<file path="config.mk">
export PLATFORM = asap7
export DESIGN_NAME = comb_equalizer
export DESIGN_NICKNAME = d
export VERILOG_FILES = /design/src/rtl/comb_pkg.sv /design/src/rtl/comb_eq_lane.sv /design/src/rtl/comb_equalizer.sv
export SDC_FILE = /design/constraint.sdc
export NUM_CORES = 1
export LEC_CHECK = 0
export BUFFER_PORTS_ARGS = -buffer_cell BUFx2_ASAP7_75t_R
export CORE_AREA = 1.2 1.2 18.4 35.6
export CORNER = BC
export DETAILED_ROUTE_END_ITERATION = 8
export DIE_AREA = 0 0 19.6 36.8
export MAX_ROUTING_LAYER = M5
export PLACE_DENSITY = 0.66
export SYNTH_ARGS = -nofsm -noshare
export SYNTH_HDL_FRONTEND = slang
export SYNTH_HIERARCHICAL = 1
export SYNTH_MINIMUM_KEEP_SIZE = 0
export SYNTH_SLANG_ARGS = --single-unit
</file>
<file path="constraint.sdc">
# times in ps, capacitances in fF
create_clock -name clock -period 430 [get_ports clock]
set_clock_uncertainty 5 [all_clocks]
set_input_delay 64.5 -clock clock [delete_from_list [all_inputs] [get_ports clock]]
set_output_delay 64.5 -clock clock [all_outputs]
set_load 5 [all_outputs]
</file>
<file path="src/rtl/comb_pkg.sv">
// Shared definitions for the comb equalizer: pipeline latency, default
// widths and saturation-bound helpers used by the optional clamp stage.
package comb_pkg;

  // Clocks from an accepted strobe_in to the matching strobe_out.
  localparam int COMB_LATENCY = 2;

  localparam int DEF_BIT_WIDTH  = 16;
  localparam int DEF_DELAY_LOG2 = 3;
  localparam int DEF_FB_SHIFT   = 3;

  // Largest value representable in a w-bit two's complement word.
  function automatic longint sat_max(input int unsigned w);
    return (64'sd1 <<< (w - 32'd1)) - 64'sd1;
  endfunction

  // Smallest value representable in a w-bit two's complement word.
  function automatic longint sat_min(input int unsigned w);
    return -(64'sd1 <<< (w - 32'd1));
  endfunction

endpackage

</file>
<file path="src/rtl/comb_eq_lane.sv">
// One I or Q lane of the inverse comb: history ring, stage-1 capture,
// stage-2 arithmetic and output reduction.
// Optional feature macro: COMB_EQ_SAT_EN (clamp to output range, flag overflow);
// without it the low BIT_WIDTH bits of the accumulator are taken.
module comb_eq_lane
  import comb_pkg::*;
#(
  parameter int BIT_WIDTH  = DEF_BIT_WIDTH,
  parameter int DELAY_LOG2 = DEF_DELAY_LOG2,
  parameter int FB_SHIFT   = DEF_FB_SHIFT
) (
  input  logic                         clock,
  input  logic                         reset_n,
  input  logic                         strobe,
  input  logic [DELAY_LOG2-1:0]        wr_idx,
  input  logic                         hist_ok,
  input  logic                         bypass,
  input  logic                         load_out,
  input  logic signed [BIT_WIDTH-1:0]  sample_in,
  output logic signed [BIT_WIDTH-1:0]  sample_out,
  output logic                         ovf
);

  localparam int D     = 1 << DELAY_LOG2;
  // Final result o*2^S + o_D*(2^S-1) always fits in this width, so
  // modular arithmetic on the intermediate (o+o_D)<<S still lands exact.
  localparam int ACC_W = BIT_WIDTH + FB_SHIFT + 1;

  logic signed [BIT_WIDTH-1:0] hist_mem [D];

  logic signed [BIT_WIDTH-1:0] samp_q, samp_d;
  logic signed [BIT_WIDTH-1:0] od_q, od_d;
  logic                        byp_q, byp_d;
  logic signed [BIT_WIDTH-1:0] out_q, out_d;

  logic signed [ACC_W-1:0]     o_ext_s, od_ext_s, acc_s;
  logic signed [BIT_WIDTH-1:0] res_s;

  // History ring write; contents are never reset, the fill mask hides stale data.
  always_ff @(posedge clock) begin
    if (strobe) begin
      hist_mem[wr_idx] <= sample_in;
    end
  end

  // Stage-1 capture: sample, delayed sample (read before the write above), bypass.
  always_comb begin
    samp_d = samp_q;
    od_d   = od_q;
    byp_d  = byp_q;
    if (strobe) begin
      samp_d = sample_in;
      od_d   = hist_ok ? hist_mem[wr_idx] : {BIT_WIDTH{1'b0}};
      byp_d  = bypass;
    end else begin
      samp_d = samp_q;
    end
  end

  // Stage-2 arithmetic on the captured pair.
  always_comb begin
    o_ext_s  = ACC_W'(samp_q);
    od_ext_s = ACC_W'(od_q);
    acc_s    = ((o_ext_s + od_ext_s) <<< FB_SHIFT) - od_ext_s;
  end

`ifdef COMB_EQ_SAT_EN
  localparam logic signed [ACC_W-1:0]     ACC_MAX = ACC_W'(sat_max(BIT_WIDTH));
  localparam logic signed [ACC_W-1:0]     ACC_MIN = ACC_W'(sat_min(BIT_WIDTH));
  localparam logic signed [BIT_WIDTH-1:0] OUT_MAX = BIT_WIDTH'(sat_max(BIT_WIDTH));
  localparam logic signed [BIT_WIDTH-1:0] OUT_MIN = BIT_WIDTH'(sat_min(BIT_WIDTH));

  logic clamp_s;
  logic ovf_q, ovf_d;

  // Clamp the accumulator into the output range and note when it happened.
  always_comb begin
    res_s   = acc_s[BIT_WIDTH-1:0];
    clamp_s = 1'b0;
    if (acc_s > ACC_MAX) begin
      res_s   = OUT_MAX;
      clamp_s = 1'b1;
    end else if (acc_s < ACC_MIN) begin
      res_s   = OUT_MIN;
      clamp_s = 1'b1;
    end else begin
      res_s   = acc_s[BIT_WIDTH-1:0];
      clamp_s = 1'b0;
    end
  end

  // Overflow flag follows each loaded result; bypassed samples never overflow.
  always_comb begin
    ovf_d = ovf_q;
    if (load_out) begin
      ovf_d = byp_q ? 1'b0 : clamp_s;
    end else begin
      ovf_d = ovf_q;
    end
  end

  // Overflow flag register.
  always_ff @(posedge clock or negedge reset_n) begin
    if (!reset_n) begin
      ovf_q <= 1'b0;
    end else begin
      ovf_q <= ovf_d;
    end
  end

  assign ovf = ovf_q;
`else
  logic [FB_SHIFT:0] acc_unused;

  // Wrap: keep the low bits of the accumulator.
  always_comb begin
    res_s      = acc_s[BIT_WIDTH-1:0];
    acc_unused = acc_s[ACC_W-1:BIT_WIDTH];
  end

  assign ovf = 1'b0;
`endif

  // Output selection: new result on load, otherwise hold the last one.
  always_comb begin
    out_d = out_q;
    if (load_out) begin
      out_d = byp_q ? samp_q : res_s;
    end else begin
      out_d = out_q;
    end
  end

  // Stage registers.
  always_ff @(posedge clock or negedge reset_n) begin
    if (!reset_n) begin
      samp_q <= {BIT_WIDTH{1'b0}};
      od_q   <= {BIT_WIDTH{1'b0}};
      byp_q  <= 1'b0;
      out_q  <= {BIT_WIDTH{1'b0}};
    end else begin
      samp_q <= samp_d;
      od_q   <= od_d;
      byp_q  <= byp_d;
      out_q  <= out_d;
    end
  end

  assign sample_out = out_q;

endmodule

</file>
<file path="src/rtl/comb_equalizer.sv">
// Inverse (feed-forward) comb for complex I/Q samples:
//   x = ((o + o_D) << S) - o_D, o_D being the sample 2^DELAY_LOG2 strobes back.
// Optional feature macro: COMB_EQ_SAT_EN (saturate results, drive ovf_out).
// Write pointer, warm-up count and valid pipeline are shared by both lanes.
module comb_equalizer
  import comb_pkg::*;
#(
  parameter int BIT_WIDTH  = DEF_BIT_WIDTH,
  parameter int DELAY_LOG2 = DEF_DELAY_LOG2,
  parameter int FB_SHIFT   = DEF_FB_SHIFT
) (
  input  logic                 clock,
  input  logic                 reset_n,
  input  logic                 strobe_in,
  input  logic                 clear,
  input  logic                 bypass,
  input  logic [BIT_WIDTH-1:0] i_in,
  input  logic [BIT_WIDTH-1:0] q_in,
  output logic                 strobe_out,
  output logic [BIT_WIDTH-1:0] i_out,
  output logic [BIT_WIDTH-1:0] q_out,
  output logic                 ovf_out
);

  localparam int D = 1 << DELAY_LOG2;
  localparam logic [DELAY_LOG2:0] FILL_FULL = (DELAY_LOG2 + 1)'(D);

  logic [DELAY_LOG2-1:0]   wr_ptr_q, wr_ptr_d;
  logic [DELAY_LOG2:0]     fill_cnt_q, fill_cnt_d;
  logic [COMB_LATENCY-1:0] valid_q, valid_d;

  logic [DELAY_LOG2-1:0]   wr_idx_s;
  logic                    hist_ok_s;
  logic                    ovf_i_s, ovf_q_s;
  logic [BIT_WIDTH-1:0]    i_res_s, q_res_s;

  // A clear in the same cycle as a strobe makes that sample the first of a fresh history.
  always_comb begin
    wr_idx_s  = wr_ptr_q;
    hist_ok_s = 1'b0;
    if (clear) begin
      wr_idx_s  = {DELAY_LOG2{1'b0}};
      hist_ok_s = 1'b0;
    end else begin
      wr_idx_s  = wr_ptr_q;
      hist_ok_s = (fill_cnt_q == FILL_FULL);
    end
  end

  // Next write pointer and warm-up count.
  always_comb begin
    wr_ptr_d   = wr_ptr_q;
    fill_cnt_d = fill_cnt_q;
    if (clear) begin
      wr_ptr_d   = strobe_in ? DELAY_LOG2'(1) : {DELAY_LOG2{1'b0}};
      fill_cnt_d = strobe_in ? (DELAY_LOG2 + 1)'(1) : {(DELAY_LOG2 + 1){1'b0}};
    end else if (strobe_in) begin
      wr_ptr_d   = wr_ptr_q + DELAY_LOG2'(1);
      fill_cnt_d = (fill_cnt_q == FILL_FULL) ? fill_cnt_q : fill_cnt_q + (DELAY_LOG2 + 1)'(1);
    end else begin
      wr_ptr_d   = wr_ptr_q;
      fill_cnt_d = fill_cnt_q;
    end
  end

  // Valid pipeline: one bit per stage, so gaps in strobe_in are preserved.
  always_comb begin
    valid_d = {valid_q[COMB_LATENCY-2:0], strobe_in};
  end

  // Shared control registers.
  always_ff @(posedge clock or negedge reset_n) begin
    if (!reset_n) begin
      wr_ptr_q   <= {DELAY_LOG2{1'b0}};
      fill_cnt_q <= {(DELAY_LOG2 + 1){1'b0}};
      valid_q    <= {COMB_LATENCY{1'b0}};
    end else begin
      wr_ptr_q   <= wr_ptr_d;
      fill_cnt_q <= fill_cnt_d;
      valid_q    <= valid_d;
    end
  end

  comb_eq_lane #(
    .BIT_WIDTH  (BIT_WIDTH),
    .DELAY_LOG2 (DELAY_LOG2),
    .FB_SHIFT   (FB_SHIFT)
  ) u_lane_i (
    .clock      (clock),
    .reset_n    (reset_n),
    .strobe     (strobe_in),
    .wr_idx     (wr_idx_s),
    .hist_ok    (hist_ok_s),
    .bypass     (bypass),
    .load_out   (valid_q[0]),
    .sample_in  (i_in),
    .sample_out (i_res_s),
    .ovf        (ovf_i_s)
  );

  comb_eq_lane #(
    .BIT_WIDTH  (BIT_WIDTH),
    .DELAY_LOG2 (DELAY_LOG2),
    .FB_SHIFT   (FB_SHIFT)
  ) u_lane_q (
    .clock      (clock),
    .reset_n    (reset_n),
    .strobe     (strobe_in),
    .wr_idx     (wr_idx_s),
    .hist_ok    (hist_ok_s),
    .bypass     (bypass),
    .load_out   (valid_q[0]),
    .sample_in  (q_in),
    .sample_out (q_res_s),
    .ovf        (ovf_q_s)
  );

  assign strobe_out = valid_q[COMB_LATENCY-1];
  assign i_out      = i_res_s;
  assign q_out      = q_res_s;
  assign ovf_out    = ovf_i_s | ovf_q_s;

endmodule

</file>
==> results.cfg, run 1 <==
[timing]
hold_ws_ps = 9.42
hold_viol_final = 0
drv_slew = 0
max_slew_margin_pct = 36.5
tightest_slew_ps = 203
fmax_ghz = 2.48
setup_viol = 0
fin_crit_sh_pct = 93.6
finalSetupTns_ps = 0
period_needed_ps = 403
rsz0062_at_grt = no

[drt]
detail-route-antenna-nets = 0
vias = 17900
totalWireLength_um = 5820
dr.pass1.iters = 4
wl_per_cell_um = 2.35
via_per_inst = 7.22
drt_iter0_markers = 437
drc = 0

[floorplan]
ios = 71
dieArea_um2 = 721
chipWidth_um = 19.6
core_um2 = 582
start_util_pct = 47.7
num_rows = 126
die_h_um = 36.8

[setup_path]
start_kind = register
cp.required_ps = 477
cp.arrival_ps = 450
ff2ff_setup_slack_ps = 27
crit_path_end_kind = register
worstPathMaxFanout = 8
crit_type = register to register

[cts]
cts_max_path_buffers = 3
cts_setup_buffers = 0
h-tree-depth = 1
cts_tree = built
clk_pin_slew_ps = 17
cts_sinks = 363
cts_root_buf = BUFx8
cts_hold_buffers = 0
insertion_delay_ps = 70
numCtsBuffers = 18
cts_resized = 0

[logic_synthesis]
async_flop_share_pct = 29.5
synth_ff_type = DFFHQNx1
synthCells = 2150
yosysTopAreaCellShare_pct = 26.8
ys_seq_area_share_pct = 41.4
synth_area_um2 = 278
ys_types = 46
synth-seq-cells = 363
postSynthAreaPerCell_um2 = 0.129
yosysTopAreaCell = DFFHQNx1
synth_warnings = 34
synth.top_cells.by_area = DFFHQNx1 (27%), DFFASRHQNx1 (15%), AO21x1 (9.6%)

[placement]
dp_hpwl_um = 4270
port_buffers = 69
routabilityCongestion = 0.694

[layout]
syn2layout_area_growth_pct = 5.74
nNetsFinal = 2262
final_core_util_pct = 50.5
final_common_cell = AO21x1
layout_common_cells = AO21x1 (305), NOR2x1 (258), DFFHQNx1 (256)
antenna_cells = 0
drive_above_1_share_pct = 25.0

[job]
maxCapViolations = 0

[power_and_ir_drop]
power_uw = 3710
p_comb_share_pct = 26.3
p_switching_uw = 1110
ir_drop_uv = 4240
pwr-share-clk_pct = 24.2
switching_share_pct = 29.8
leakagePower_uw = 0.175
p_per_area_mw_per_mm2 = 12600
seqPwrFrac_pct = 49.5
p_int_uw = 2610

[min_path]
hp-class = input pin to register

[run_status]
status = completed

[grt]
grt-ovfl-total = 0
gr-usage-all-layers_pct = 12.5
grt_pass1_vias = 16600
grt_pass1_wl_um = 8920
grt_max_degree = 76
-- path summary, 6_finish.rpt --
check                                                   start                             endpoint  cells after the start
max                              u_lane_i/od_q[0]$_DFFE_PN0P_  u_lane_i/sample_out[14]$_DFFE_PN0P_                     12
min                                                     clear            fill_cnt_q[2]$_DFFE_PN0P_                      2
max reg2reg                      u_lane_i/od_q[0]$_DFFE_PN0P_  u_lane_i/sample_out[14]$_DFFE_PN0P_                     12
min reg2reg                u_lane_q/sample_out[4]$_DFFE_PN0P_   u_lane_q/sample_out[4]$_DFFE_PN0P_                      1
max in group asynchronous                             reset_n            fill_cnt_q[3]$_DFFE_PN0P_                      2
min in group asynchronous                             reset_n   u_lane_q/sample_out[1]$_DFFE_PN0P_                      1
-- registers in the layout, summed over array words and instances, names as in the netlist --
signal / flops
u_lane_q/sample_out: 16
u_lane_q/samp_q: 16
fill_cnt_q: 4
u_lane_q/hist_mem: 128
u_lane_q/od_q: 16
u_lane_i/sample_out: 16
u_lane_i/od_q: 16
u_lane_i/hist_mem: 128
u_lane_i/samp_q: 16
wr_ptr_q: 3
u_lane_i/byp_q: 1
u_lane_q/byp_q: 1
valid_q: 2
-- power by group through the flow --
stage | Combinational (uW) | Clock (uW) | Sequential [uW]
after floorplan | 882 | 0 | 1850
after global placement | 963 | 0 | 1880
after detailed placement | 970 | 0 | 1880
after CTS | 975 | 909 | 1840
after global routing | 1020 | 942 | 1850
final | 976 | 898 | 1840
-- final cells by class --
class	count	area, um2
Tap cell	252	7.35
Fill cell	2985	288
Clock buffer	26	6.71
Sequential cell	363	115
Timing Repair Buffer	115	9.52
Clock inverter	6	0.612
Inverter	226	9.96
Tie cell	109	4.77
Multi-Input combinational cell	1384	140
-- cell families after synthesis --
logic type               Yosys count  share of synthesized area (%)
AND/OR/NAND/NOR                  673                           21.6
other                              5                         0.0787
buffers and inverters            398                           8.18
AO/OA/AOI/OAI                    602                           22.5
flip-flops                       363                           41.4
adder cells (fa/ha/maj)           35                           1.86
XOR/XNOR                          74                           4.29
-- through the flow --
step | worst slack, ps | area [um2] | std cells
final | 27.5 | 294 | 2481
after CTS | 32.5 | 294 | 2481
after floorplan | 66.6 | 283 | 2254
after detailed placement | 40.6 | 287 | 2449
after global placement | 46.7 | 287 | 2449
after global routing | 19.1 | 294 | 2481
-- critical path, stage by stage, from the launching register on --
cell and delay [ps]:
DFFASRHQNx1 64, NOR2x1 18, FAx1 55, FAx1 37, FAx1 32, INVx1 13, MAJx2 24, AO221x1 21
OA211x2 27, OA211x2 25, OA211x2 30, OAI21x1 10, AND3x2 20
-- cell usage after synthesis, types with 27 or more instances --
cell type	n
AO32x1	32
OA211x2	158
XNOR2x2	52
OR3x1	77
OA21x2	45
NOR2x1	258
INVx1	224
AO21x1	305
DFFHQNx1	256
BUFx2	167
NAND2x1	199
AND2x2	43
MAJx2	27
OR2x2	32
DFFASRHQNx1	107
-- metal layers --
metal	wire length (um)	up-vias	track usage (%)
M6	0	0	-
M2	1990	10100	18.3
M7	0	-	-
M5	142	0	1.94
M4	266	74	1.10
M3	3420	595	24.1
M1	-	7137	-
Power figures use the tool's default switching activity.
==> inputs of run 2 (changes only) <==
CORE_AREA = 1.2 1.2 19.1 37.1   (was 1.2 1.2 18.4 35.6)
DIE_AREA = 0 0 20.3 38.3   (was 0 0 19.6 36.8)
PLACE_DENSITY = not set   (was 0.66)
==> run 2 against run 1 <==
Net effect:
- first-iteration DRC count grew 0.23%
- power down 0.78%
- flip-flop and latch count stayed put
- fmax grew 3.3%
- non-clock buffer count is 2 lower
- count of clock-buffer cells in the layout is 3 lower
- highest routed layer unchanged
- global-route usage decreased by 1.8 points
- critical path depth is the same
- via count decreased by 1.2%
==> results.cfg, run 2 (same netlist as run 1, synthesis figures left out) <==
[setup_path]
start_kind = register
cp.arrival_ps = 437
endpoint = u_lane_q/sample_out[14]$_DFFE_PN0P_
r2r_start = u_lane_q/od_q[0]$_DFFE_PN0P_
crit_type = register to register
critPathLaunch = u_lane_q/od_q[0]$_DFFE_PN0P_
worstRegToRegCells = 12
worstPathMaxFanout = 8
cp.required_ps = 478
crit_path_end_kind = register
ff2ff_setup_slack_ps = 40
rr_endpoint = u_lane_q/sample_out[14]$_DFFE_PN0P_

[timing]
tightest_slew_ps = 172
drv_slew = 0
fmax_ghz = 2.57
fin_crit_sh_pct = 90.6
hold_ws_ps = 8.84
max_slew_margin_pct = 46.2
finalSetupTns_ps = 0
setup_viol = 0
hold_viol_final = 0
period_needed_ps = 390
rsz0062_at_grt = no

[power_and_ir_drop]
switching_share_pct = 29.5
p_switching_uw = 1090
seqPwrFrac_pct = 49.9
ir_drop_uv = 5780
p_int_uw = 2600
pwr-share-clk_pct = 23.9
p_comb_share_pct = 26.2
p_per_area_mw_per_mm2 = 12500
leakagePower_uw = 0.175

[grt]
m4_usage_pct = 1.14
grt_use_m2_pct = 21.3
grt_pass1_vias = 15700
grt_busiest_layer = M2
grt-ovfl-total = 0
grtUsagem3_pct = 16.4
grt_pass1_wl_um = 8380
gr-usage-all-layers_pct = 10.7
grt_max_degree = 65

[cts]
cts_resized = 0
cts_max_path_buffers = 3
clk_pin_slew_ps = 16
cts_hold_buffers = 0
cts_tree = built
cts_sinks = 363
insertion_delay_ps = 69
cts_root_buf = BUFx8
cts_setup_buffers = 0
numCtsBuffers = 18
h-tree-depth = 1

[run_status]
status = completed

[layout]
fin_cells = 2491
layout_common_cells = AO21x1 (305), NOR2x1 (258), DFFHQNx1 (256)
antenna_cells = 0
final_core_util_pct = 46.3
nNetsFinal = 2260
nFillCells = 3259
final_common_cell = AO21x1
reg_top3 = u_lane_i/hist_mem: 128 flops, u_lane_q/hist_mem: 128 flops
design_area_um2 = 294
drive_above_1_share_pct = 24.9
syn2layout_area_growth_pct = 5.83

[placement]
port_buffers = 69
dpl_cell_area_um2 = 287
routabilityCongestion = 0.593
dp_cells = 2459
dp_hpwl_um = 3720

[drt]
vias = 17700
wl_per_cell_um = 2.18
via_per_inst = 7.11
drc = 0
dr.pass1.iters = 4
drt_iter0_markers = 438
totalWireLength_um = 5420
detail-route-antenna-nets = 0

[floorplan]
dieArea_um2 = 777
chipWidth_um = 20.3
start_util_pct = 43.8
core_um2 = 635
ios = 71
num_rows = 132
die_h_um = 38.3

[job]
maxCapViolations = 0

[min_path]
hp-class = input pin to async pin
## run 2: cell count changes in the layout (fill, tap and decap cells not counted), moves of 2 or more
cell	change
INVx5	-2
BUFx2	-2
BUFx6f	+3
BUFx3	-6
INVx3	+2
INVx4	+3
## run 2: worst min-delay path by stage
| stage | endpoint | slack (ps) | cells after the start |
|---|---|---|---|
| after global placement | u_lane_q/sample_out[11]$_DFFE_PN0P_ | 34 | 1 |
| after detailed placement | u_lane_q/sample_out[11]$_DFFE_PN0P_ | 34 | 1 |
| final | u_lane_i/samp_q[15]$_DFFE_PN0P_ | 9 | 1 |
| after floorplan | valid_q[1]$_DFF_PN0_ | 32 | 1 |
| after global routing | u_lane_i/samp_q[15]$_DFFE_PN0P_ | 8 | 1 |
| after CTS | u_lane_i/samp_q[15]$_DFFE_PN0P_ | 7 | 1 |
## run 2: metrics by stage
stage          total power [uW]  setup slack, ps
2_1_floorplan              2740             66.6
3_3_place_gp               2830             49.8
3_5_place_dp               2840             47.0
4_1_cts                    3700             43.0
5_1_grt                    3790             27.7
6_report                   3680             40.3
## run 2: critical path, stage by stage, from the launching register on
cell	delay, ps
DFFASRHQNx1	64
NOR2x1	18
FAx1	52
FAx1	36
FAx1	32
INVx1	13
MAJx2	24
AO221x1	20
OA211x2	26
OA211x2	24
OA211x2	29
OAI21x1	10
AND3x2	20
## run 2: cell type report
class / count / area (um2) / area share (%)
sequential: 363 / 115 / 39.2
clock buffer: 23 / 6.47 / 2.20
timing repair buffer: 113 / 9.58 / 3.26
tap: 264 / 7.70 / 2.62
clock inverter: 9 / 0.685 / 0.233
tie: 109 / 4.77 / 1.62
multi-input combinational: 1384 / 140 / 47.5
inverter: 226 / 9.96 / 3.38
## run 2: power by group through the flow
stage          Clock [uW]  Combinational, uW  Sequential, uW
6_report              882                965            1840
5_1_grt               925               1010            1850
4_1_cts               892                964            1840
3_5_place_dp            0                960            1880
3_3_place_gp            0                956            1880
2_1_floorplan           0                882            1850
## run 2: layer usage
metal / up-vias / part of all wire [%] / routed length (um)
M4: 40 / 5.1 / 277
M5: 0 / 1.1 / 61
M3: 508 / 48 / 2590
M1: 7134 / - / -
M6: 0 / 0 / 0
M2: 10000 / 46 / 2500
M7: - / 0 / 0
==> inputs of run 3 (changes only) <==
clock period = 420 ps   (was 430 ps; I/O delays follow)
==> run 3 against run 2 <==
Net effect:
- worst setup slack got worse by 6.2 ps
- power increased by 3.5%
- global-route usage about the same
- die area unchanged
==> results.cfg, run 3 (same netlist as run 1, synthesis figures left out) <==
[cts]
h-tree-depth = 1
insertion_delay_ps = 70
cts_tree = built
cts_hold_buffers = 0
cts_root_buf = BUFx8
cts_sinks = 363
cts_max_path_buffers = 3
numCtsBuffers = 18
cts_resized = 0
cts_setup_buffers = 0
clk_pin_slew_ps = 21

[floorplan]
core_um2 = 635
chipWidth_um = 20.3
ios = 71
start_util_pct = 43.8
die_h_um = 38.3
dieArea_um2 = 777
num_rows = 132

[min_path]
hp-start = q_in[6]
hold_depth = 2
worstHoldEndpoint = u_lane_q/hist_mem[6][6]$_DFFE_PP_
hp-class = input pin to register

[timing]
fmax_ghz = 2.59
rsz0062_at_grt = no
period_needed_ps = 386
hold_viol_final = 0
finalSetupTns_ps = 0
max_slew_margin_pct = 48.9
drv_slew = 0
hold_ws_ps = 9.20
worst_slack_ps = 34.1
fin_crit_sh_pct = 91.9
tightest_slew_ps = 163
setup_viol = 0

[drt]
vias = 17800
wl_per_cell_um = 2.19
wl_m2_um = 2490
wl_m3_um = 2610
totalWireLength_um = 5460
via_per_inst = 7.11
drt_iter0_markers = 416
drc = 0
detail-route-antenna-nets = 0
dr.pass1.iters = 4
wl_m4_um = 297

[setup_path]
start_kind = register
ff2ff_setup_slack_ps = 34
cp.required_ps = 468
crit_path_end_kind = register
cp.arrival_ps = 434
worstRegToRegCells = 12
crit_type = register to register
worstPathMaxFanout = 6
r2r_start = u_lane_i/od_q[1]$_DFFE_PN0P_
rr_endpoint = u_lane_i/sample_out[14]$_DFFE_PN0P_

[layout]
final_common_cell = AO21x1
syn2layout_area_growth_pct = 6.32
fin_cells = 2498
antenna_cells = 0
reg_top3 = u_lane_i/hist_mem: 128 flops, u_lane_q/hist_mem: 128 flops
layout_common_cells = AO21x1 (305), NOR2x1 (258), DFFHQNx1 (256)
drive_above_1_share_pct = 25.2
nNetsFinal = 2267
design_area_um2 = 296

[grt]
grt-ovfl-total = 0
grt_max_degree = 88
gr-usage-all-layers_pct = 10.7
grt_pass1_vias = 15500
grt_pass1_wl_um = 8400

[placement]
port_buffers = 69
dp_hpwl_um = 3770
dpl_cell_area_um2 = 288
dp_cells = 2466
routabilityCongestion = 0.585
place_ws_ps = 39.2

[run_status]
status = completed

[power_and_ir_drop]
p_int_uw = 2680
ir_drop_uv = 4650
p_switching_uw = 1130
seqPwrFrac_pct = 49.3
pwr-share-clk_pct = 24.7
p_per_area_mw_per_mm2 = 12900
switching_share_pct = 29.6
leakagePower_uw = 0.176
p_comb_share_pct = 26.0

[job]
maxCapViolations = 0
==> run 3: cell count changes in the layout (fill, tap and decap cells not counted), sizes merged <==
cell / previous run / this run
BUF: 136 / 143
CKINVDC: 0 / 2
INV: 235 / 233
==> run 3: worst max path at each step <==
stage | end | cells past startpoint | from | slack [ps]
after global placement | u_lane_i/sample_out[14]$_DFFE_PN0P_ | 12 | u_lane_i/od_q[1]$_DFFE_PN0P_ | 45
after global routing | u_lane_i/sample_out[14]$_DFFE_PN0P_ | 12 | u_lane_i/od_q[1]$_DFFE_PN0P_ | 21
after detailed placement | u_lane_i/sample_out[14]$_DFFE_PN0P_ | 12 | u_lane_i/od_q[1]$_DFFE_PN0P_ | 39
after floorplan | u_lane_i/sample_out[14]$_DFFE_PN0P_ | 12 | u_lane_i/od_q[1]$_DFFE_PN0P_ | 57
final | u_lane_i/sample_out[14]$_DFFE_PN0P_ | 12 | u_lane_i/od_q[1]$_DFFE_PN0P_ | 34
after CTS | u_lane_i/sample_out[14]$_DFFE_PN0P_ | 12 | u_lane_i/od_q[1]$_DFFE_PN0P_ | 35
==> run 3: per-stage QoR <==
stage | utilization, % | power, uW
floorplan | - | 2800
global placement | 45.3 | 2910
detailed placement | 45.3 | 2910
CTS | 46.5 | 3830
global route | 46.5 | 3930
finish | 46.5 | 3810
==> run 3: critical path, stage by stage, from the launching register on <==
cell and delay [ps]:
DFFASRHQNx1 56, INVx1 21, FAx1 51, FAx1 35, FAx1 31, INVx1 13, MAJx2 23, AO221x1 20
OA211x2 27, OA211x2 26, OA211x2 29, OAI21x1 10, AND3x2 20
==> run 3: layout make-up <==
cell class | instances | area [um2]
Clock buffer | 23 | 6.74
Inverter | 226 | 9.96
Timing Repair Buffer | 120 | 10.1
Multi-Input combinational cell | 1384 | 140
Tie cell | 109 | 4.77
Fill cell | 3302 | 339
Tap cell | 264 | 7.70
Sequential cell | 363 | 115
Clock inverter | 9 | 1.30
==> run 3: per-layer routing <==
layer	share of wire, %	GRT usage (%)	up-vias
M4	5.4	1.29	48
M2	46	21.2	10000
M6	0	-	0
M1	-	-	7149
M5	1.1	1.01	0
M7	0	-	-
M3	48	16.5	536
==> run 3: power groups by stage <==
stage	clock network, uW	registers, uW	logic [uW]
finish	940	1880	992
global route	989	1900	1040
CTS	954	1880	992
detailed placement	0	1920	988
global placement	0	1920	984
floorplan	0	1900	903
